===== config.mk =====
export PLATFORM = asap7
export DESIGN_NAME = alien_fire_scheduler_flat
export DESIGN_NICKNAME = d
export VERILOG_FILES = /design/src/rtl/alien_fire_scheduler_if.sv /design/src/rtl/alien_fire_scheduler.sv /design/src/flat_wrapper.sv
export SDC_FILE = /design/constraint.sdc
export NUM_CORES = 1
export LEC_CHECK = 0
export BUFFER_PORTS_ARGS = -buffer_cell BUFx2_ASAP7_75t_R
export CAP_MARGIN = 30
export CELL_PAD_IN_SITES_DETAIL_PLACEMENT = 0
export CELL_PAD_IN_SITES_GLOBAL_PLACEMENT = 2
export CORE_MARGIN = 1
export CORE_UTILIZATION = 37
export CORNER = TC
export CTS_CLUSTER_SIZE = 30
export DETAILED_ROUTE_END_ITERATION = 8
export GPL_ROUTABILITY_DRIVEN = 0
export PLACE_DENSITY_LB_ADDON = 0.1
export SLEW_MARGIN = 20
export SYNTH_ARGS = -nofsm -noshare
export SYNTH_HDL_FRONTEND = slang
export SYNTH_SLANG_ARGS = --single-unit

===== constraint.sdc =====
# times in ps, capacitances in fF
create_clock -name clk -period 613 [get_ports clk]
set_input_delay 61.3 -clock clk [delete_from_list [all_inputs] [get_ports clk]]
set_output_delay 61.3 -clock clk [all_outputs]
set_load 1 [all_outputs]

===== src/rtl/alien_fire_scheduler_if.sv =====
// Alien fire scheduler bundle: game inputs, matrix read port, launch outputs.
// playerCenterX exists only when AIM_AT_PLAYER_EN is defined.
interface alien_fire_scheduler_if #(
  parameter int SLOTS = 3
);
  logic               startOfFrame;
  logic               enable;
  logic [3:0]         randCol;
  logic [1:0]         randSpeed;
  logic signed [10:0] aliensTLX;
  logic signed [10:0] aliensTLY;
  logic [SLOTS-1:0]   slotActive;
  logic               alienAlive;
  logic [3:0]         colIdx;
  logic [2:0]         rowIdx;
  logic               launch;
  logic [SLOTS-1:0]   launchSlot;
  logic signed [10:0] launchX;
  logic signed [10:0] launchY;
  logic signed [10:0] launchSpeed;
  logic               busy;

`ifdef AIM_AT_PLAYER_EN
  logic signed [10:0] playerCenterX;

  modport master (
    output playerCenterX,
    output startOfFrame, enable, randCol, randSpeed,
    output aliensTLX, aliensTLY, slotActive, alienAlive,
    input  colIdx, rowIdx, launch, launchSlot,
    input  launchX, launchY, launchSpeed, busy
  );

  modport slave (
    input  playerCenterX,
    input  startOfFrame, enable, randCol, randSpeed,
    input  aliensTLX, aliensTLY, slotActive, alienAlive,
    output colIdx, rowIdx, launch, launchSlot,
    output launchX, launchY, launchSpeed, busy
  );
`else
  modport master (
    output startOfFrame, enable, randCol, randSpeed,
    output aliensTLX, aliensTLY, slotActive, alienAlive,
    input  colIdx, rowIdx, launch, launchSlot,
    input  launchX, launchY, launchSpeed, busy
  );

  modport slave (
    input  startOfFrame, enable, randCol, randSpeed,
    input  aliensTLX, aliensTLY, slotActive, alienAlive,
    output colIdx, rowIdx, launch, launchSlot,
    output launchX, launchY, launchSpeed, busy
  );
`endif
endinterface


===== src/rtl/alien_fire_scheduler.sv =====
// Alien fire scheduler: frame cooldown, bottom-up matrix scan, rocket slot pick.
// Define AIM_AT_PLAYER_EN to start the scan at the column under the player.
module alien_fire_scheduler #(
  parameter int COLS            = 14,
  parameter int ROWS            = 6,
  parameter int SLOTS           = 3,
  parameter int CELL            = 32,
  parameter int COOLDOWN_FRAMES = 15
) (
  input logic                   clk,
  input logic                   reset,
  alien_fire_scheduler_if.slave bus
);
  localparam int CW  = $clog2(COOLDOWN_FRAMES + 1);
  localparam int VW  = $clog2(COLS + 1);
  localparam int CSH = $clog2(CELL);

  localparam logic [2:0] S_IDLE   = 3'd0;
  localparam logic [2:0] S_COOL   = 3'd1;
  localparam logic [2:0] S_SCAN   = 3'd2;
  localparam logic [2:0] S_WAIT   = 3'd3;
  localparam logic [2:0] S_LAUNCH = 3'd4;

  logic [2:0]    r_state;
  logic [CW-1:0] r_cool;
  logic [3:0]    r_col;
  logic [2:0]    r_row;
  logic [VW-1:0] r_visited;
  logic [10:0]   r_x;
  logic [10:0]   r_y;
  logic [10:0]   r_spd;

  logic [2:0]       w_state_nx;
  logic [CW-1:0]    w_cool_nx;
  logic [3:0]       w_col_nx;
  logic [2:0]       w_row_nx;
  logic [VW-1:0]    w_vis_nx;
  logic             w_ld;
  logic             w_free;
  logic [SLOTS-1:0] w_slot;
  logic [3:0]       w_start;
  logic [10:0]      w_lx;
  logic [10:0]      w_ly;
  logic [10:0]      w_spd;

  // lowest clear bit of slotActive, zero when every slot is taken
  assign w_free = ~&bus.slotActive;
  assign w_slot = ~bus.slotActive
                & (bus.slotActive + SLOTS'(1));

`ifdef AIM_AT_PLAYER_EN
  logic signed [11:0] w_diff;
  logic [11:0]        w_q;

  assign w_diff = {bus.playerCenterX[10], bus.playerCenterX}
                - {bus.aliensTLX[10], bus.aliensTLX};
  assign w_q    = w_diff >> CSH;

  always_comb begin
    w_start = '0;
    if (!w_diff[11]) begin
      if (w_q >= 12'(COLS)) w_start = 4'(COLS - 1);
      else                  w_start = w_q[3:0];
    end
  end
`else
  always_comb begin
    w_start = bus.randCol;
    if (bus.randCol >= 4'(COLS))
      w_start = bus.randCol - 4'(COLS);
  end
`endif

  // rocket leaves from the bottom-centre of the alien cell
  assign w_lx = bus.aliensTLX
              + (11'(r_col) << CSH)
              + 11'(CELL / 2);
  assign w_ly = bus.aliensTLY
              + (11'(r_row) << CSH)
              + 11'(CELL);

  always_comb begin
    w_spd = 11'd32;
    unique case (bus.randSpeed)
      2'd0: w_spd = 11'd32;
      2'd1: w_spd = 11'd64;
      2'd2: w_spd = 11'd128;
      2'd3: w_spd = 11'd256;
    endcase
  end

  always_comb begin
    w_state_nx = r_state;
    w_cool_nx  = r_cool;
    w_col_nx   = r_col;
    w_row_nx   = r_row;
    w_vis_nx   = r_visited;
    w_ld       = 1'b0;
    if (!bus.enable) begin
      w_state_nx = S_IDLE;
    end else begin
      unique case (1'b1)
        r_state == S_IDLE: begin
          w_state_nx = S_COOL;
        end
        r_state == S_COOL: begin
          if (r_cool == '0) begin
            if (w_free) begin
              w_col_nx   = w_start;
              w_row_nx   = 3'(ROWS - 1);
              w_vis_nx   = '0;
              w_state_nx = S_SCAN;
            end
          end else if (bus.startOfFrame) begin
            w_cool_nx = r_cool - CW'(1);
          end
        end
        r_state == S_SCAN: begin
          w_state_nx = S_WAIT;
        end
        r_state == S_WAIT: begin
          if (bus.alienAlive) begin
            w_ld       = 1'b1;
            w_state_nx = S_LAUNCH;
          end else if (r_row != '0) begin
            w_row_nx   = r_row - 3'd1;
            w_state_nx = S_SCAN;
          end else begin
            if (r_col == 4'(COLS - 1)) w_col_nx = '0;
            else                       w_col_nx = r_col + 4'd1;
            w_row_nx   = 3'(ROWS - 1);
            w_vis_nx   = r_visited + VW'(1);
            w_state_nx = S_SCAN;
            // every column visited: empty matrix, give up
            if (r_visited == VW'(COLS - 1)) begin
              w_cool_nx  = CW'(COOLDOWN_FRAMES);
              w_state_nx = S_COOL;
            end
          end
        end
        r_state == S_LAUNCH: begin
          w_cool_nx  = CW'(COOLDOWN_FRAMES);
          w_state_nx = S_COOL;
        end
        default: begin
          w_state_nx = S_IDLE;
        end
      endcase
    end
  end

  always_ff @(posedge clk or posedge reset) begin
    if (reset) begin
      r_state   <= S_IDLE;
      r_cool    <= CW'(COOLDOWN_FRAMES);
      r_col     <= '0;
      r_row     <= '0;
      r_visited <= '0;
      r_x       <= '0;
      r_y       <= '0;
      r_spd     <= '0;
    end else begin
      r_state   <= w_state_nx;
      r_cool    <= w_cool_nx;
      r_col     <= w_col_nx;
      r_row     <= w_row_nx;
      r_visited <= w_vis_nx;
      if (w_ld) begin
        r_x   <= w_lx;
        r_y   <= w_ly;
        r_spd <= w_spd;
      end
    end
  end

  assign bus.colIdx      = r_col;
  assign bus.rowIdx      = r_row;
  assign bus.launch      = (r_state == S_LAUNCH) & w_free;
  assign bus.launchSlot  = (r_state == S_LAUNCH) ? w_slot : '0;
  assign bus.launchX     = r_x;
  assign bus.launchY     = r_y;
  assign bus.launchSpeed = r_spd;
  assign bus.busy        = (r_state == S_SCAN)
                         | (r_state == S_WAIT)
                         | (r_state == S_LAUNCH);
endmodule


===== src/flat_wrapper.sv =====
// flat-port wrapper written by rule: the top's interface ports become plain ports
module alien_fire_scheduler_flat 
#(
  parameter int COLS            = 14,
  parameter int ROWS            = 6,
  parameter int SLOTS           = 3,
  parameter int CELL            = 32,
  parameter int COOLDOWN_FRAMES = 15
)
  (clk, reset, bus_startOfFrame, bus_enable, bus_randCol, bus_randSpeed, bus_aliensTLX, bus_aliensTLY, bus_slotActive, bus_alienAlive, bus_colIdx, bus_rowIdx, bus_launch, bus_launchSlot, bus_launchX, bus_launchY, bus_launchSpeed, bus_busy);
  alien_fire_scheduler_if #(.SLOTS(SLOTS)) bus_i ();
  input logic clk;
  input logic reset;
  input wire logic [$bits(bus_i.startOfFrame)-1:0] bus_startOfFrame;
  input wire logic [$bits(bus_i.enable)-1:0] bus_enable;
  input wire logic [$bits(bus_i.randCol)-1:0] bus_randCol;
  input wire logic [$bits(bus_i.randSpeed)-1:0] bus_randSpeed;
  input wire logic [$bits(bus_i.aliensTLX)-1:0] bus_aliensTLX;
  input wire logic [$bits(bus_i.aliensTLY)-1:0] bus_aliensTLY;
  input wire logic [$bits(bus_i.slotActive)-1:0] bus_slotActive;
  input wire logic [$bits(bus_i.alienAlive)-1:0] bus_alienAlive;
  output wire logic [$bits(bus_i.colIdx)-1:0] bus_colIdx;
  output wire logic [$bits(bus_i.rowIdx)-1:0] bus_rowIdx;
  output wire logic [$bits(bus_i.launch)-1:0] bus_launch;
  output wire logic [$bits(bus_i.launchSlot)-1:0] bus_launchSlot;
  output wire logic [$bits(bus_i.launchX)-1:0] bus_launchX;
  output wire logic [$bits(bus_i.launchY)-1:0] bus_launchY;
  output wire logic [$bits(bus_i.launchSpeed)-1:0] bus_launchSpeed;
  output wire logic [$bits(bus_i.busy)-1:0] bus_busy;
  assign bus_i.startOfFrame = bus_startOfFrame;
  assign bus_i.enable = bus_enable;
  assign bus_i.randCol = bus_randCol;
  assign bus_i.randSpeed = bus_randSpeed;
  assign bus_i.aliensTLX = bus_aliensTLX;
  assign bus_i.aliensTLY = bus_aliensTLY;
  assign bus_i.slotActive = bus_slotActive;
  assign bus_i.alienAlive = bus_alienAlive;
  assign bus_colIdx = bus_i.colIdx;
  assign bus_rowIdx = bus_i.rowIdx;
  assign bus_launch = bus_i.launch;
  assign bus_launchSlot = bus_i.launchSlot;
  assign bus_launchX = bus_i.launchX;
  assign bus_launchY = bus_i.launchY;
  assign bus_launchSpeed = bus_i.launchSpeed;
  assign bus_busy = bus_i.busy;
  alien_fire_scheduler #(.COLS(COLS), .ROWS(ROWS), .SLOTS(SLOTS), .CELL(CELL), .COOLDOWN_FRAMES(COOLDOWN_FRAMES)) u_core (.clk(clk), .reset(reset), .bus(bus_i));
endmodule

===== asap7_excerpts/config.mk =====
# Some lines of asap7/config.mk
# The design's config.mk overrides what is set with ?=.
export DONT_USE_CELLS          = *x1p*_ASAP7* *xp*_ASAP7*
export DONT_USE_CELLS          += SDF* ICG*
export IO_PLACER_H             ?= M4
export IO_PLACER_V             ?= M5
export PLACE_DENSITY ?= 0.60
export MIN_ROUTING_LAYER       ?= M2
export MIN_CLK_ROUTING_LAYER   ?= M4
export MAX_ROUTING_LAYER       ?= M7

===== asap7_excerpts/tech.lef =====
# Some lines of asap7/lef/asap7_tech_1x_201209.lef
LAYER M2
  TYPE ROUTING ;
  DIRECTION HORIZONTAL ;
  WIDTH 0.018 ;
  PITCH 0.045 0.036 ;
END M2
LAYER M3
  TYPE ROUTING ;
  DIRECTION VERTICAL ;
  PITCH 0.036 ;
  WIDTH 0.018 ;
END M3
LAYER M4
  TYPE ROUTING ;
  DIRECTION HORIZONTAL ;
  PITCH 0.048 ;
  WIDTH 0.024 ;
END M4
LAYER M5
  TYPE ROUTING ;
  DIRECTION VERTICAL ;
  PITCH 0.048 ;
  WIDTH 0.024 ;
END M5
LAYER M6
  TYPE ROUTING ;
  DIRECTION HORIZONTAL ;
  PITCH 0.064 ;
  WIDTH 0.032 ;
END M6
LAYER M7
  TYPE ROUTING ;
  DIRECTION VERTICAL ;
  PITCH 0.064 ;
  WIDTH 0.032 ;
  TYPE ROUTING ;
  DIRECTION VERTICAL ;
END M7
# Some lines of asap7/lef/asap7sc7p5t_28_R_1x_220121a.lef
SITE asap7sc7p5t
  CLASS CORE ;
  SIZE 0.054 BY 0.270 ;
END asap7sc7p5t

===== asap7_excerpts/setRC.tcl =====
# Some lines of asap7/setRC.tcl
# Resistance in kohm and capacitance in fF, per um of wire. Final timing uses extracted values instead.
set_layer_rc -layer M2 -resistance 4.62311E-02 -capacitance 1.84542E-01
set_layer_rc -layer M3 -resistance 3.63251E-02 -capacitance 1.53955E-01
set_layer_rc -layer M4 -resistance 2.03083E-02 -capacitance 1.89434E-01
set_layer_rc -layer M5 -resistance 1.93005E-02 -capacitance 1.71593E-01
set_layer_rc -layer M6 -resistance 1.18619E-02 -capacitance 1.76146E-01
set_layer_rc -layer M7 -resistance 1.25311E-02 -capacitance 1.47030E-01
set_wire_rc -signal -resistance 3.23151E-02 -capacitance 1.73323E-01
set_wire_rc -clock -resistance 5.13971E-02 -capacitance 1.44549E-01

===== asap7_excerpts/cells.lib =====
/* Excerpt of the cell library that the flow read, with its values unchanged. It holds, for a
   selection of cell families, the type with the most instances after synthesis of the first run. It
   also covers part of the worst setup path after synthesis of the first run. Some of that path's
   arcs have their delay table, with only the index points near the path's slews and loads. Where
   several tables fit an arc's edges, the slowest sets its delay; tables that set no delay on this
   path are left out. The other tables are samples, cut to their first index points. All files have
   the units and conditions of the first. Everything else is left out. */
/* asap7/lib/NLDM/asap7sc7p5t_AO_RVT_TT_nldm_211120.lib.gz */
library (asap7sc7p5t_AO_RVT_TT_nldm_211120) {
  delay_model : table_lookup;
  capacitive_load_unit (1,ff);
  leakage_power_unit : "1pW";
  time_unit : "1ps";
  voltage_unit : "1V";
  nom_temperature : 25;
  nom_voltage : 0.7;
  operating_conditions (PVT_0P7V_25C) {
    process : 1;
    temperature : 25;
    voltage : 0.7;
  }
  cell (AO21x1_ASAP7_75t_R) {
    area : 0.08748;
    leakage_power () {
      value : 121.333;
    }
    pin (Y) {
      direction : output;
      function : "(A1 * A2) + (B)";
      max_capacitance : 46.08;
    }
    pin (A1) {
      direction : input;
      capacitance : 0.556025;
      rise_capacitance : 0.556025;
      fall_capacitance : 0.547479;
    }
    pin (A2) {
      direction : input;
      capacitance : 0.57002;
      rise_capacitance : 0.57002;
      fall_capacitance : 0.56961;
    }
    pin (B) {
      direction : input;
      capacitance : 0.570737;
      rise_capacitance : 0.56451;
      fall_capacitance : 0.570737;
    }
  }
}
/* asap7/lib/NLDM/asap7sc7p5t_INVBUF_RVT_TT_nldm_220122.lib.gz */
library (asap7sc7p5t_INVBUF_RVT_TT_nldm_211120) {
  lu_table_template (delay_template_7x7_x1) {
    variable_1 : input_net_transition;
    variable_2 : total_output_net_capacitance;
  }
  cell (BUFx2_ASAP7_75t_R) {
    area : 0.0729;
    pin (Y) {
      direction : output;
      function : "A";
      max_capacitance : 92.16;
      timing () {
        related_pin : "A";
        timing_sense : positive_unate;
        timing_type : combinational;
        cell_rise (delay_template_7x7_x1) {
          index_1 ("10, 20, 40");
          index_2 ("1.44, 2.88, 5.76");
          values ( \
            "18.9382, 22.2233, 28.3809", \
            "22.2077, 25.515, 31.5351", \
            "27.6291, 31.04, 37.1229" \
          );
        }
      }
    }
    pin (A) {
      direction : input;
      capacitance : 0.534279;
      rise_capacitance : 0.534279;
      fall_capacitance : 0.53423;
    }
  }
  cell (INVx1_ASAP7_75t_R) {
    area : 0.04374;
    leakage_power () {
      value : 51.1588;
    }
    pin (Y) {
      direction : output;
      function : "!A";
      max_capacitance : 46.08;
      timing () {
        related_pin : "A";
        timing_sense : negative_unate;
        timing_type : combinational;
        cell_fall (delay_template_7x7_x1) {
          index_1 ("10, 20, 40");
          index_2 ("0.72, 1.44, 2.88, 5.76");
          values ( \
            "7.71302, 10.1596, 14.8368, 24.1492", \
            "10.1061, 13.3743, 18.4017, 27.697", \
            "13.269, 17.8226, 24.5832, 35.049" \
          );
        }
      }
    }
    pin (A) {
      direction : input;
      capacitance : 0.619928;
      rise_capacitance : 0.619928;
      fall_capacitance : 0.619647;
    }
  }
}
/* asap7/lib/NLDM/asap7sc7p5t_OA_RVT_TT_nldm_211120.lib.gz */
library (asap7sc7p5t_OA_RVT_TT_nldm_211120) {
  lu_table_template (delay_template_7x7_x1) {
    variable_1 : input_net_transition;
    variable_2 : total_output_net_capacitance;
  }
  cell (OA21x2_ASAP7_75t_R) {
    area : 0.10206;
    leakage_power () {
      value : 177.822;
    }
    pin (Y) {
      direction : output;
      function : "(A1 * B) + (A2 * B)";
      max_capacitance : 92.16;
    }
    pin (A1) {
      direction : input;
      capacitance : 0.554684;
      rise_capacitance : 0.547145;
      fall_capacitance : 0.554684;
    }
    pin (A2) {
      direction : input;
      capacitance : 0.584891;
      rise_capacitance : 0.583924;
      fall_capacitance : 0.584891;
    }
    pin (B) {
      direction : input;
      capacitance : 0.572654;
      rise_capacitance : 0.572654;
      fall_capacitance : 0.565111;
    }
  }
  cell (OAI21x1_ASAP7_75t_R) {
    area : 0.11664;
    pin (Y) {
      direction : output;
      function : "(!A1 * !A2) + (!B)";
      max_capacitance : 46.08;
      timing () {
        related_pin : "B";
        timing_sense : negative_unate;
        timing_type : combinational;
        when : "(!A1 * A2)";
        cell_rise (delay_template_7x7_x1) {
          index_1 ("5, 10, 20, 40");
          index_2 ("0.72, 1.44, 2.88");
          values ( \
            "5.88369, 7.38164, 10.3578", \
            "7.60253, 9.22537, 12.1412", \
            "10.0604, 12.2765, 15.8883", \
            "13.3827, 16.5399, 21.5145" \
          );
        }
      }
    }
    pin (A1) {
      direction : input;
      capacitance : 1.1124;
      rise_capacitance : 1.1124;
      fall_capacitance : 1.09705;
    }
    pin (A2) {
      direction : input;
      capacitance : 0.952497;
      rise_capacitance : 0.952497;
      fall_capacitance : 0.952422;
    }
    pin (B) {
      direction : input;
      capacitance : 1.25069;
      rise_capacitance : 1.24855;
      fall_capacitance : 1.25069;
    }
  }
}
/* asap7/lib/NLDM/asap7sc7p5t_SEQ_RVT_TT_nldm_220123.lib */
library (asap7sc7p5t_SEQ_RVT_TT_nldm_220123) {
  lu_table_template (delay_template_7x7) {
    variable_1 : input_net_transition;
    variable_2 : total_output_net_capacitance;
  }
  power_lut_template (passive_power_template_7x1) {
    variable_1 : input_transition_time;
  }
  cell (DFFASRHQNx1_ASAP7_75t_R) {
    area : 0.37908;
    leakage_power () {
      value : 288.555;
    }
    pin (QN) {
      direction : output;
      function : "IQN";
      max_capacitance : 46.08;
      timing () {
        related_pin : "CLK";
        timing_sense : non_unate;
        timing_type : rising_edge;
        cell_rise (delay_template_7x7) {
          index_1 ("5, 10, 20");
          index_2 ("0.72, 1.44, 2.88");
          values ( \
            "51.286, 56.4726, 65.0016", \
            "53.0107, 58.1956, 66.7304", \
            "56.3661, 61.5683, 70.0939" \
          );
        }
      }
    }
    pin (CLK) {
      direction : input;
      capacitance : 0.462899;
      rise_capacitance : 0.462899;
      fall_capacitance : 0.461096;
      internal_power () {
        when : "(!D * !RESETN * !SETN * !QN)";
        rise_power (passive_power_template_7x1) {
          index_1 ("5, 10");
          values ( \
            "0.267014, 0.264108" \
          );
        }
      }
    }
    pin (D) {
      direction : input;
      capacitance : 0.561679;
      rise_capacitance : 0.561679;
      fall_capacitance : 0.558755;
    }
    pin (RESETN) {
      direction : input;
      capacitance : 0.73979;
      rise_capacitance : 0.73979;
      fall_capacitance : 0.737324;
    }
    pin (SETN) {
      direction : input;
      capacitance : 1.07945;
      rise_capacitance : 1.07724;
      fall_capacitance : 1.07945;
    }
    ff (IQN,IQNN) {
      clear : "!SETN";
      clocked_on : "CLK";
      next_state : "!D";
      preset : "!RESETN";
    }
  }
}
/* asap7/lib/NLDM/asap7sc7p5t_SIMPLE_RVT_TT_nldm_211120.lib.gz */
library (asap7sc7p5t_SIMPLE_RVT_TT_nldm_211120) {
  lu_table_template (delay_template_7x7_x1) {
    variable_1 : input_net_transition;
    variable_2 : total_output_net_capacitance;
  }
  cell (FAx1_ASAP7_75t_R) {
    area : 0.20412;
    pin (CON) {
      direction : output;
      function : "(!A * !B) + (!A * !CI) + (!B * !CI)";
      max_capacitance : 46.08;
      timing () {
        related_pin : "CI";
        timing_sense : negative_unate;
        timing_type : combinational;
        when : "(A * !B)";
        cell_fall (delay_template_7x7_x1) {
          index_1 ("40, 80, 160");
          index_2 ("0.72, 1.44, 2.88");
          values ( \
            "24.4416, 29.6789, 38.1638", \
            "31.9266, 38.7484, 50.0536", \
            "41.321, 50.6733, 65.5858" \
          );
        }
      }
    }
    pin (SN) {
      direction : output;
      function : "(A * B * !CI) + (A * !B * CI) + (!A * B * CI) + (!A * !B * !CI)";
      max_capacitance : 46.08;
    }
    pin (A) {
      direction : input;
      capacitance : 1.82696;
      rise_capacitance : 1.82329;
      fall_capacitance : 1.82696;
    }
    pin (B) {
      direction : input;
      capacitance : 1.99671;
      rise_capacitance : 1.99586;
      fall_capacitance : 1.99671;
    }
    pin (CI) {
      direction : input;
      capacitance : 1.49446;
      rise_capacitance : 1.4923;
      fall_capacitance : 1.49446;
    }
  }
  cell (OR2x2_ASAP7_75t_R) {
    area : 0.08748;
    leakage_power () {
      value : 150.186;
    }
    pin (Y) {
      direction : output;
      function : "(A) + (B)";
      max_capacitance : 92.16;
      timing () {
        related_pin : "B";
        timing_sense : positive_unate;
        timing_type : combinational;
        cell_rise (delay_template_7x7_x1) {
          index_1 ("5, 10, 20");
          index_2 ("1.44, 2.88");
          values ( \
            "17.883, 21.28", \
            "19.582, 23.0386", \
            "22.9323, 26.2979" \
          );
        }
      }
    }
    pin (A) {
      direction : input;
      capacitance : 0.506717;
      rise_capacitance : 0.495458;
      fall_capacitance : 0.506717;
    }
    pin (B) {
      direction : input;
      capacitance : 0.520764;
      rise_capacitance : 0.520764;
      fall_capacitance : 0.519559;
    }
  }
  cell (XOR2x2_ASAP7_75t_R) {
    area : 0.16038;
    pin (Y) {
      direction : output;
      function : "(A * !B) + (!A * B)";
      max_capacitance : 92.16;
      timing () {
        related_pin : "B";
        timing_sense : negative_unate;
        timing_type : combinational;
        when : "A";
        cell_rise (delay_template_7x7_x1) {
          index_1 ("20, 40, 80");
          index_2 ("1.44, 2.88, 5.76");
          values ( \
            "37.7394, 41.5295, 48.0387", \
            "43.6157, 47.4716, 53.9766", \
            "52.0016, 55.7896, 62.2897" \
          );
        }
      }
    }
    pin (A) {
      direction : input;
      capacitance : 0.920837;
      rise_capacitance : 0.839147;
      fall_capacitance : 0.920837;
    }
    pin (B) {
      direction : input;
      capacitance : 0.972031;
      rise_capacitance : 0.972031;
      fall_capacitance : 0.964337;
    }
  }
}

-- Cells and area after synthesis of the first run, for the excerpt's cell types
- cells by type (cell ; number ; area of all instances (µm²)):
    INVx1 ; 60 ; 2.624
    DFFASRHQNx1 ; 44 ; 16.680
    OA21x2 ; 27 ; 2.756
    AO21x1 ; 24 ; 2.100
    OR2x2 ; 18 ; 1.575
    BUFx2 ; 11 ; 0.802
    OAI21x1 ; 9 ; 1.050
    FAx1 ; 3 ; 0.612
    XOR2x2 ; 3 ; 0.481
    other types (30) ; 117 ; 12.991
    all cells ; 316 ; 41.670

-- Slew, load and delay along the worst setup path after synthesis of the first run
OpenSTA, ideal clock, no wires.
- path type: reg2reg
- launch clock arrival: 0.0 ps
- arcs (cell ; timing arc ; edge in and out ; slew at the input (ps) ; load capacitance (fF) ; cell delay (ps)):
    DFFASRHQNx1 ; CLK -> QN ; rise -> rise ; 0.0 ; 0.53 ; 48.2
    BUFx2 ; A -> Y ; rise -> rise ; 17.2 ; 5.09 ; 29.3
    XNOR2x2 ; A -> Y ; rise -> fall ; 26.1 ; 1.80 ; 40.9
    OAI21x1 ; B -> Y ; fall -> rise ; 13.3 ; 1.17 ; 9.5
    INVx1 ; A -> Y ; rise -> fall ; 22.1 ; 1.49 ; 14.0
    FAx1 ; CI -> CON ; fall -> rise ; 15.3 ; 2.61 ; 36.8
    FAx1 ; CI -> CON ; rise -> fall ; 64.4 ; 0.96 ; 31.1
    XOR2x2 ; B -> Y ; fall -> rise ; 37.3 ; 0.52 ; 40.4
    OR2x2 ; B -> Y ; rise -> rise ; 9.4 ; 0.57 ; 17.3
    OA21x2 ; B -> Y ; rise -> rise ; 7.6 ; 0.56 ; 20.1
- arrival: 287.7 ps
- data required time: 594.2 ps
- setup slack: 306.6 ps

==> results of run 1 <==
## cells in the final DEF, fill, tap and decap left out, drive strengths merged, types with 2 or more instances in the layout
| cell type | netlist | final |
|---|---|---|
| AO21 | 25 | 25 |
| OR5 | 2 | 2 |
| AND4 | 4 | 4 |
| NAND3 | 2 | 2 |
| AO221 | 2 | 2 |
| XOR2 | 3 | 3 |
| TIEHI | 1 | 44 |
| AOI21 | 8 | 8 |
| NAND2 | 15 | 15 |
| NOR2 | 7 | 7 |
| MAJ | 3 | 3 |
| OA211 | 6 | 6 |
| AOI22 | 2 | 2 |
| OA21 | 27 | 27 |
| AND3 | 9 | 9 |
| AOI211 | 3 | 3 |
| XNOR2 | 6 | 6 |
| BUF | 19 | 81 |
| AO31 | 2 | 2 |
| DFFASRHQN | 44 | 44 |
| TIELO | 1 | 7 |
| INV | 62 | 64 |
| AND2 | 9 | 9 |
| NOR3 | 2 | 2 |
| FA | 3 | 3 |
| OR2 | 18 | 18 |
| OR4 | 6 | 6 |
| AO22 | 2 | 2 |
| OR3 | 10 | 10 |
| OAI21 | 9 | 9 |
## path summary, 6_finish.rpt
path / endpoint / slack [ps] / from / depth (start not counted)
worst min register to register: u_core.bus.launchSpeed[6] / 54 / u_core.bus.launchSpeed[6] / 1
min in group clk: u_core.bus.colIdx[0] / 21 / bus_randCol[0] / 3
worst max register to register: u_core.bus.launchY[6] / 242 / u_core.r_state[1] / 6
worst max-delay path: u_core.bus.launchY[6] / 242 / u_core.r_state[1] / 6
worst min-delay path: u_core.bus.launchX[10] / 16 / reset / 2
max in group asynchronous: u_core.r_cool[2] / 478 / reset / 3
## worst max-delay path: stages (launching register included)
cell,delay (ps)
DFFASRHQNx1_ASAP7_75t_R,98
OR2x2_ASAP7_75t_R,42
OR4x1_ASAP7_75t_R,39
BUFx3_ASAP7_75t_R,42
INVx2_ASAP7_75t_R,71
AND3x1_ASAP7_75t_R,41
AO21x1_ASAP7_75t_R,16
## where the power goes
group          internal (mW)  switching [mW]
Clock                 0.0167          0.0300
Sequential             0.136          0.0305
Combinational          0.114           0.100
Total                  0.267           0.161
## cells by family after synthesis
family	after synthesis
fa+ha+maj	6
compound gates	89
flops	44
xor+xnor	9
simple gates	85
other cells	2
buf+inv	81
## routing by layer
metal	GRT usage (%)	wire [um]	share of wire, %
M6	0	0	0
M2	15.1	342	40
M3	13.2	414	49
M5	2.12	36	4.2
M7	0	0	0
M4	1.95	56	6.6
## synthesized netlist by cell type (all sizes together) (3+ instances only)
| cell | number | share of area (%) |
|---|---|---|
| OA21 | 27 | 6.6 |
| OR3 | 10 | 2.1 |
| NOR2 | 7 | 1.5 |
| XNOR2 | 6 | 2.3 |
| OR4 | 6 | 1.5 |
| NAND2 | 15 | 3.1 |
| AOI211 | 3 | 1.3 |
| AND2 | 9 | 1.9 |
| INV | 62 | 6.6 |
| MAJ | 3 | 0.94 |
| AO21 | 25 | 5.3 |
| DFFASRHQN | 44 | 40 |
| AND3 | 9 | 1.9 |
| OA211 | 6 | 1.7 |
| OR2 | 18 | 3.8 |
| BUF | 19 | 4.3 |
| OAI21 | 9 | 2.5 |
| XOR2 | 3 | 1.2 |
| FA | 3 | 1.5 |
| AOI21 | 8 | 2.2 |
| AND4 | 4 | 0.98 |
## state kept, by name (all words and copies together), names as in the netlist
| register | flops |
|---|---|
| u_core.bus.colIdx | 4 |
| u_core.bus.launchSpeed | 4 |
| u_core.bus.launchX | 11 |
| u_core.bus.launchY | 11 |
| u_core.bus.rowIdx | 3 |
| u_core.r_cool | 4 |
| u_core.r_state | 3 |
| u_core.r_visited | 4 |
## cell type report
type,instances,area (um^2),area share (%)
clock buffers,6,0.569,1.13
clock inverters,2,0.160,0.317
inverters,62,2.76,5.45
multi-input cells,189,20.4,40.3
flip-flops and latches,44,16.7,33.0
well taps,78,2.27,4.50
tie cells,51,2.23,4.41
repair buffers,75,5.50,10.9
==> parameters.txt, run 1 <==
Parameter                              Value

GRT
  Total track usage ... 6.61%
  Maximum number of pins on one net before global-route repair ... 30
  Overflow after GRT ... 0
  First-pass GRT wire length ... 1.38 mm
  Via count of the first global-routing pass ... 2954

Hold path
  Worst hold path type ... primary input to asynchronous set/reset pin

Place
  Post-placement worst setup slack ... 250 ps
  I/O Buffers ... 73
  Number of cells in the design after placement ... 499
  Post-Place Cell Area ... 49.8 um^2
  Half-perimeter wire length of the detailed placement result ... 655 um

Critical path
  Kind of critical path ... flop to flop
  Data required time of the critical path ... 656 ps
  Critical path fanouts, max ... 29
  Critical path startpoint category ... flop
  Data arrival at the endpoint of the critical path ... 414 ps
  Kind of capture point of the worst setup path ... flop

Status
  Status ... completed

Job
  Max-cap check violation count ... 0

Yosys
  Largest family of logic cells by synthesized area ... compound AO/OA/AOI/OAI gates
  Cell variety after synth ... 39
  Average size of a mapped cell ... 0.132 um^2
  Simple logic cell fraction of the synthesized area ... 19.1%
  Synthesized instance count ... 316
  Asr flop ratio synth ... 100%
  Synthesized flop and latch total ... 44
  Mapped cell area ... 41.7 um^2
  Post-synth top flop ... DFFASRHQNx1_ASAP7_75t_R
  Complex-gate fraction of the synthesized area ... 23.9%
  XOR/XNOR share of the synthesized area ... 3.46%
  Proportion of synthesized chip area in sequential cells ... 40.0%
  Adder-cell area share of the yosys netlist ... 2.41%
  Yosys Warn Count ... 1

Detailed routing
  Detailed-route vias per instance ... 6.12
  Final Routed Wirelength ... 849 um
  Average wire per cell in the routed design ... 1.67 um
  Detailed-routing iteration count for the pre-antenna-repair pass ... 3
  DRC violations left ... 0
  Count of antenna-violating nets left after detailed routing ... 0
  Iteration-0 DRC count of the detailed router ... 61
  Total via count after detailed routing ... 3101

Floorplan
  Die Width ... 12.6 um
  Number of cell rows ... 39
  Ports placed on the boundary ... 81
  Chip height ... 12.6 um
  Standard cell core area ... 111 um^2
  Starting Density ... 37.4%
  Total Die Area ... 159 um^2

Timing
  Final Hold Fails ... 0
  Period utilization ... 60.5%
  Post-layout min period ... 371 ps
  Slew @ Worst Pin ... 115 ps
  Worst Skew ... 6.40 ps
  Worst-case hold slack ... 16.3 ps
  Setup_tns ... 0 ps
  Post-route worst setup slack ... 242 ps
  Final-report max-slew violation count ... 0
  Setup-failing EPs final ... 0
  Peak Freq ... 2.69 GHz
  Relative slew slack ... 63.9%
  Setup repair after global routing missed its margin ... no

Layout
  Utilization of the core after routing ... 45.3%
  Finished layout cell area ... 50.5 um^2
  Area growth from synthesis to layout ... 21.3%
  Number of standard cells in the final layout excluding fillers ... 507
  Total Nets Final ... 467
  Filler Cells Inserted ... 621
  ANT cells ... 0
  Proportion of layout cells with a drive suffix above 1 ... 38.0%

Clock network
  Clk sinks ... 44
  Cells resized by post-CTS repair ... 0
  TritonCTS buffer count ... 5
  CTS H-tree depth ... 2
  Number of setup buffers added after CTS ... 0
  Clock slew at reported path FFs ... 45 ps
  Root buffer cell ... BUFx2_ASAP7_75t_R
  Clock Latency Late Sink ... 57 ps
  Count of hold buffers inserted by post-cts repair ... 0
  Clock buffer depth ... 2
  TritonCTS clock tree ... done

Power and ir drop
  PwrDens ... 8460 nW/um^2
  Leakage power ... 33.6 nW
  Total power of the final layout ... 427 uW
  Largest voltage drop on the vdd net ... 0.00271 V
Power figures use the tool's default switching activity.
==> run 2: changes to the inputs <==
- ABC_AREA: default -> 1
- CORE_UTILIZATION: 37 -> 32
- clock period: 613 -> 331 ps (I/O delays scaled with it)
==> run 2 against run 1 <==
Count of clock-buffer cells in the layout grew 1. Combinational power up 74%. Via count shrank 0.84%. Critical path depth up 4. Routed wire length shrank 1.2%. Clock power increased by 110%. First-iteration DRC count decreased by 44%. Area after synthesis up 8.0%. Critical endpoint is now u_core.bus.launchY[10]. Largest cell class unchanged.
==> parameters.txt, run 2 <==
Parameter                              Value

Power and ir drop
  Largest voltage drop on the vdd net ... 0.00347 V
  Leakage power ... 36.8 nW
  Total power of the final layout ... 739 uW
  PwrDens ... 13400 nW/um^2

Critical path
  Crit. path cell count ... 10
  Worst path max stage delay ... 75 ps
  Capturing point of the worst reg2reg path ... u_core.bus.launchY[10]
  Startpoint of the most critical register-to-register path ... u_core.bus.rowIdx[1]
  Top cell family by delay on the critical path ... simple AND/OR/NAND/NOR gates
  Data required time of the critical path ... 373 ps
  Beginning of the critical path ... u_core.bus.rowIdx[1]
  Number of cell instances on the worst register-to-register path ... 10
  Cell mode on critical path ... NAND2x1_ASAP7_75t_R
  Critical path fanouts, max ... 4
  Critical path startpoint category ... flop
  Data arrival at the endpoint of the critical path ... 352 ps
  Cells along the critical path ... XOR2x2, NOR2x1, FAx1, INVx1, NAND2x1, NAND2x1, NAND2x1, AND2x2, OA21x2, AO21x1
  CP Buf/Inv Count ... 1
  Termination of the worst setup path ... u_core.bus.launchY[10]
  Kind of capture point of the worst setup path ... flop
  Kind of critical path ... flop to flop
  Slowest cell on the critical path ... DFFASRHQNx1_ASAP7_75t_R
  Setup slack on the worst flop-to-flop path ... 22 ps

Yosys
  Most frequent cell after synthesis ... INVx1_ASAP7_75t_R
  Largest cells by area after synthesis ... DFFASRHQNx1_ASAP7_75t_R (37%), NOR2x1_ASAP7_75t_R (7.8%), NAND2x1_ASAP7_75t_R (7.4%)
  Yosys Warn Count ... 1
  Synthesized flop and latch total ... 44
  Mapped cell area ... 45.0 um^2
  Fraction of synthesized cell area taken by the top area cell type ... 37.1%
  Cell variety after synth ... 35
  Post-synth top flop ... DFFASRHQNx1_ASAP7_75t_R
  Synth cell count leaders ... INVx1_ASAP7_75t_R (62), DFFASRHQNx1_ASAP7_75t_R (44), NOR2x1_ASAP7_75t_R (40)
  Largest area contributor in the synthesized netlist ... DFFASRHQNx1_ASAP7_75t_R
  Synthesized instance count ... 348
  Asr flop ratio synth ... 100%
  Average size of a mapped cell ... 0.129 um^2
  Proportion of synthesized chip area in sequential cells ... 37.1%

Timing
  Final-report max-slew violation count ... 0
  Relative slew slack ... 62.9%
  Final Hold Fails ... 0
  Worst Skew ... 3.35 ps
  Setup repair after global routing missed its margin ... no
  Peak Freq ... 3.23 GHz
  Post-layout min period ... 309 ps
  Setup-failing EPs final ... 0
  Period utilization ... 93.5%
  Slew @ Worst Pin ... 119 ps
  Setup_tns ... 0 ps

Clock network
  TritonCTS clock tree ... done
  TritonCTS buffer count ... 5
  Clock buffer depth ... 2
  Number of setup buffers added after CTS ... 0
  Clk sinks ... 44
  Clock Latency Late Sink ... 58 ps
  Clock slew at reported path FFs ... 25 ps
  Root buffer cell ... BUFx4_ASAP7_75t_R
  CTS H-tree depth ... 2

GRT
  GR peak layer ... M2
  First-pass GRT wire length ... 1.40 mm
  Total track usage ... 5.59%
  Global-route track usage on M2 ... 13.2%
  M4 GRT Util ... 2.38%
  M3 usage in global routing ... 10.2%
  Maximum number of pins on one net before global-route repair ... 35
  Overflow after GRT ... 0
  Via count of the first global-routing pass ... 3053

Place
  Half-perimeter wire length of the detailed placement result ... 670 um
  I/O Buffers ... 73
  Number of cells in the design after placement ... 544

Detailed routing
  Detailed-route vias per instance ... 5.46
  Total via count after detailed routing ... 3075
  Average wire per cell in the routed design ... 1.49 um
  DRC violations left ... 0
  Count of antenna-violating nets left after detailed routing ... 0
  Final Routed Wirelength ... 839 um
  Detailed-routing iteration count for the pre-antenna-repair pass ... 4
  Iteration-0 DRC count of the detailed router ... 34

Hold path
  Worst hold path type ... primary input to flop

Layout
  ANT cells ... 0
  Filler Cells Inserted ... 750
  Proportion of layout cells with a drive suffix above 1 ... 32.5%
  Most frequent standard cell in the layout excluding fill and tap cells ... BUFx2_ASAP7_75t_R
  Area growth from synthesis to layout ... 22.7%
  Utilization of the core after routing ... 40.2%
  Total Nets Final ... 515
  Number of standard cells in the final layout excluding fillers ... 563
  Leading cell types in the layout, fill and taps excluded ... BUFx2_ASAP7_75t_R (85), INVx1_ASAP7_75t_R (61), DFFASRHQNx1_ASAP7_75t_R (44), TIEHIx1_ASAP7_75t_R (44), NOR2x1_ASAP7_75t_R (40)

Floorplan
  Starting Density ... 32.8%
  Total Die Area ... 192 um^2
  Die Width ... 13.9 um
  Ports placed on the boundary ... 81
  Chip height ... 13.9 um
  Number of cell rows ... 43
  Standard cell core area ... 137 um^2

Status
  Status ... completed

Job
  Max-cap check violation count ... 0
==> run 2: worst min path at each step <==
stage | startpoint | end | slack, ps | depth (start not counted)
floorplan | bus_aliensTLX[0] | u_core.bus.launchX[0] | 41 | 1
global placement | reset | u_core.r_state[1] | 47 | 2
detailed placement | reset | u_core.r_state[0] | 47 | 2
CTS | bus_aliensTLX[10] | u_core.bus.launchX[10] | 0.5 | 4
global route | bus_aliensTLX[10] | u_core.bus.launchX[10] | 2 | 4
finish | bus_aliensTLX[10] | u_core.bus.launchX[10] | 2 | 4
==> run 2: final cells by class <==
cell class | instances | area (um^2) | area share [%]
well taps | 86 | 2.51 | 4.54
multi-input cells | 213 | 23.0 | 41.6
flip-flops and latches | 44 | 16.7 | 30.2
inverters | 71 | 3.32 | 6.02
clock buffers | 7 | 0.787 | 1.43
repair buffers | 90 | 6.65 | 12.0
tie cells | 51 | 2.23 | 4.04
clock inverters | 1 | 0.0729 | 0.132
==> run 2: repair_timing <==
item                      CTS  global route
gates resized for setup     0             0
hold buffers               11             0
hold endpoints to repair   19             0
==> run 2: cells by family after synthesis <==
kind of cell / Yosys count / synth area share, %
other: 2 / 0.194
xor gates and xnor gates: 21 / 7.48
and+or+nand+nor: 115 / 24.9
DFF: 44 / 37.1
AOI/OAI and AO/OA: 73 / 17.1
adders and majority gates: 4 / 1.65
buffers and inverters: 89 / 11.7
==> run 2: stage by stage <==
stage,cell area (um^2),setup WS (ps),hold WS (ps)
after floorplan,47.2,20.1,41.0
after global placement,53.6,27.8,47.2
after detailed placement,53.6,22.7,47.1
after CTS,55.2,20.2,0.536
after global routing,55.2,5.38,1.53
final,55.2,21.5,1.58
==> run 2: tightest hold or removal path: cells and delay by family <==
kind | cells | cell delay, ps
simple gates | 1 | 8
buf+inv | 1 | 15
compound gates | 2 | 20
==> run 2: layer usage <==
| layer | routed length (um) | vias up | share of wire, % |
|---|---|---|---|
| M7 | 0 | - | 0 |
| M6 | 0 | 0 | 0 |
| M5 | 35 | 0 | 4.2 |
| M4 | 62 | 38 | 7.4 |
| M3 | 364 | 125 | 43 |
| M2 | 377 | 1655 | 45 |
| M1 | - | 1257 | - |
==> run 2: report_power, final <==
part / switching, mW / leakage (nW) / internal (mW)
logic: 0.179 / 28.3 / 0.193
registers: 0.0490 / 7.44 / 0.221
clock network: 0.0521 / 1.05 / 0.0442
==> run 3: changes to the inputs <==
- ABC_AREA: 1 -> default
- CORE_UTILIZATION: 32 -> 31
==> run 3 against run 2 <==
Non-clock buffer count down 3. Power up 10%. Utilization decreased by 0.71 points. Critical path type is now flop to output pin. Critical endpoint is now bus_launchSlot[2]. Largest power group unchanged.
==> parameters.txt, run 3 (synthesis results as in run 1) <==
Parameter                              Value

Detailed routing
  Routed length on M2 ... 366 um
  Detailed-route vias per instance ... 5.91
  Final Routed Wirelength ... 900 um
  Detailed-routing iteration count for the pre-antenna-repair pass ... 3
  Average wire per cell in the routed design ... 1.71 um
  Iteration-0 DRC count of the detailed router ... 72
  Count of antenna-violating nets left after detailed routing ... 0
  Length of routed M4 wiring ... 70 um
  Length of routed M3 wiring ... 421 um
  Total via count after detailed routing ... 3101
  DRC violations left ... 0

Clock network
  TritonCTS clock tree ... done
  Number of setup buffers added after CTS ... 0
  CTS H-tree depth ... 2
  Root buffer cell ... BUFx4_ASAP7_75t_R
  Cells resized by post-CTS repair ... 0
  Clock slew at reported path FFs ... 26 ps
  Clk sinks ... 44
  Clock buffer depth ... 2
  Clock Latency Late Sink ... 59 ps
  Count of hold buffers inserted by post-cts repair ... 6
  TritonCTS buffer count ... 5

Critical path
  Data arrival at the endpoint of the critical path ... 264 ps
  Data required time of the critical path ... 298 ps
  Startpoint of the most critical register-to-register path ... u_core.bus.rowIdx[1]
  Critical path startpoint category ... flop
  Critical path fanouts, max ... 7
  Beginning of the critical path ... u_core.r_state[2]
  Kind of critical path ... flop to output pin
  Kind of capture point of the worst setup path ... output pin

Floorplan
  Number of cell rows ... 42
  Die Width ... 13.6 um
  Starting Density ... 31.8%
  Ports placed on the boundary ... 81
  Chip height ... 13.6 um
  Total Die Area ... 185 um^2
  Standard cell core area ... 131 um^2

GRT
  First-pass GRT wire length ... 1.45 mm
  Via count of the first global-routing pass ... 3051
  Overflow after GRT ... 0
  Total track usage ... 6.29%
  Maximum number of pins on one net before global-route repair ... 34

Timing
  Peak Freq ... 3.37 GHz
  Final Hold Fails ... 0
  Setup repair after global routing missed its margin ... no
  Period utilization ... 89.6%
  Post-layout min period ... 297 ps
  Setup_tns ... 0 ps
  Worst Skew ... 3.79 ps
  Relative slew slack ... 49.4%
  Slew @ Worst Pin ... 162 ps
  Setup-failing EPs final ... 0
  Final-report max-slew violation count ... 0

Layout
  Proportion of layout cells with a drive suffix above 1 ... 39.7%
  Finished layout cell area ... 51.8 um^2
  ANT cells ... 0
  Area growth from synthesis to layout ... 24.3%
  Total Nets Final ... 479
  Most frequent standard cell in the layout excluding fill and tap cells ... BUFx2_ASAP7_75t_R
  Leading cell types in the layout, fill and taps excluded ... BUFx2_ASAP7_75t_R (80), INVx1_ASAP7_75t_R (59), DFFASRHQNx1_ASAP7_75t_R (44), TIEHIx1_ASAP7_75t_R (44), OA21x2_ASAP7_75t_R (27)
  Utilization of the core after routing ... 39.5%

Power and ir drop
  PwrDens ... 15700 nW/um^2
  Leakage power ... 35.2 nW
  Total power of the final layout ... 813 uW
  Largest voltage drop on the vdd net ... 0.00333 V

Place
  Half-perimeter wire length of the detailed placement result ... 694 um
  I/O Buffers ... 73
  Post-Place Cell Area ... 50.5 um^2

Hold path
  Worst hold path type ... primary input to flop
  Start point of the worst min-delay path ... bus_aliensTLX[4]

Status
  Status ... completed

Job
  Max-cap check violation count ... 0
-- run 3: area by class of cell --
class | count | area, um^2
multi-input combinational | 189 | 20.4
inverter | 62 | 2.76
tap | 84 | 2.45
clock buffer | 7 | 0.787
sequential | 44 | 16.7
clock inverter | 1 | 0.0729
tie | 51 | 2.23
timing repair buffer | 87 | 6.46
fill | 695 | 79.2
-- run 3: through the flow --
stage	worst slack, ps	std cells	hold WS (ps)
global placement	37.1	511	56.8
finish	34.3	525	2.93
global route	19.6	525	0.489
floorplan	24.6	365	40.8
CTS	31.2	525	0.642
detailed placement	35.4	511	57.7
-- run 3: worst paths after layout --
kind                                                  end  slack (ps)  cells past startpoint
worst max-delay path                    bus_launchSlot[2]          34                      4
worst min-delay path                u_core.bus.launchX[4]           3                      3
worst max register to register      u_core.bus.launchY[9]          35                      8
worst min register to register  u_core.bus.launchSpeed[5]          56                      1
max in group asynchronous            u_core.bus.colIdx[0]         231                      3
min in group asynchronous           u_core.bus.launchX[9]           3                      2
-- run 3: routing by layer --
layer / vias to the layer above / global-route usage, % / share of wire (%)
M4: 44 / 2.61 / 7.8
M6: 0 / 0 / 0
M2: 1689 / 13.9 / 41
M7: - / 0 / 0
M3: 146 / 12.3 / 47
M5: 0 / 2.14 / 4.6
M1: 1222 / - / -
-- run 3: worst max-delay path: stages (launching register included) --
cell	delay, ps
DFFASRHQNx1_ASAP7_75t_R	86
BUFx3_ASAP7_75t_R	34
NOR2x1_ASAP7_75t_R	29
AND4x1_ASAP7_75t_R	35
BUFx2_ASAP7_75t_R	20
-- run 3: where the power goes --
group          leakage (nW)  internal, mW  total [mW]  switching (mW)
logic                  26.6         0.219       0.416           0.196
registers              7.60         0.253       0.299          0.0468
clock network          1.05        0.0443      0.0975          0.0532
total                  35.2         0.516       0.813           0.296
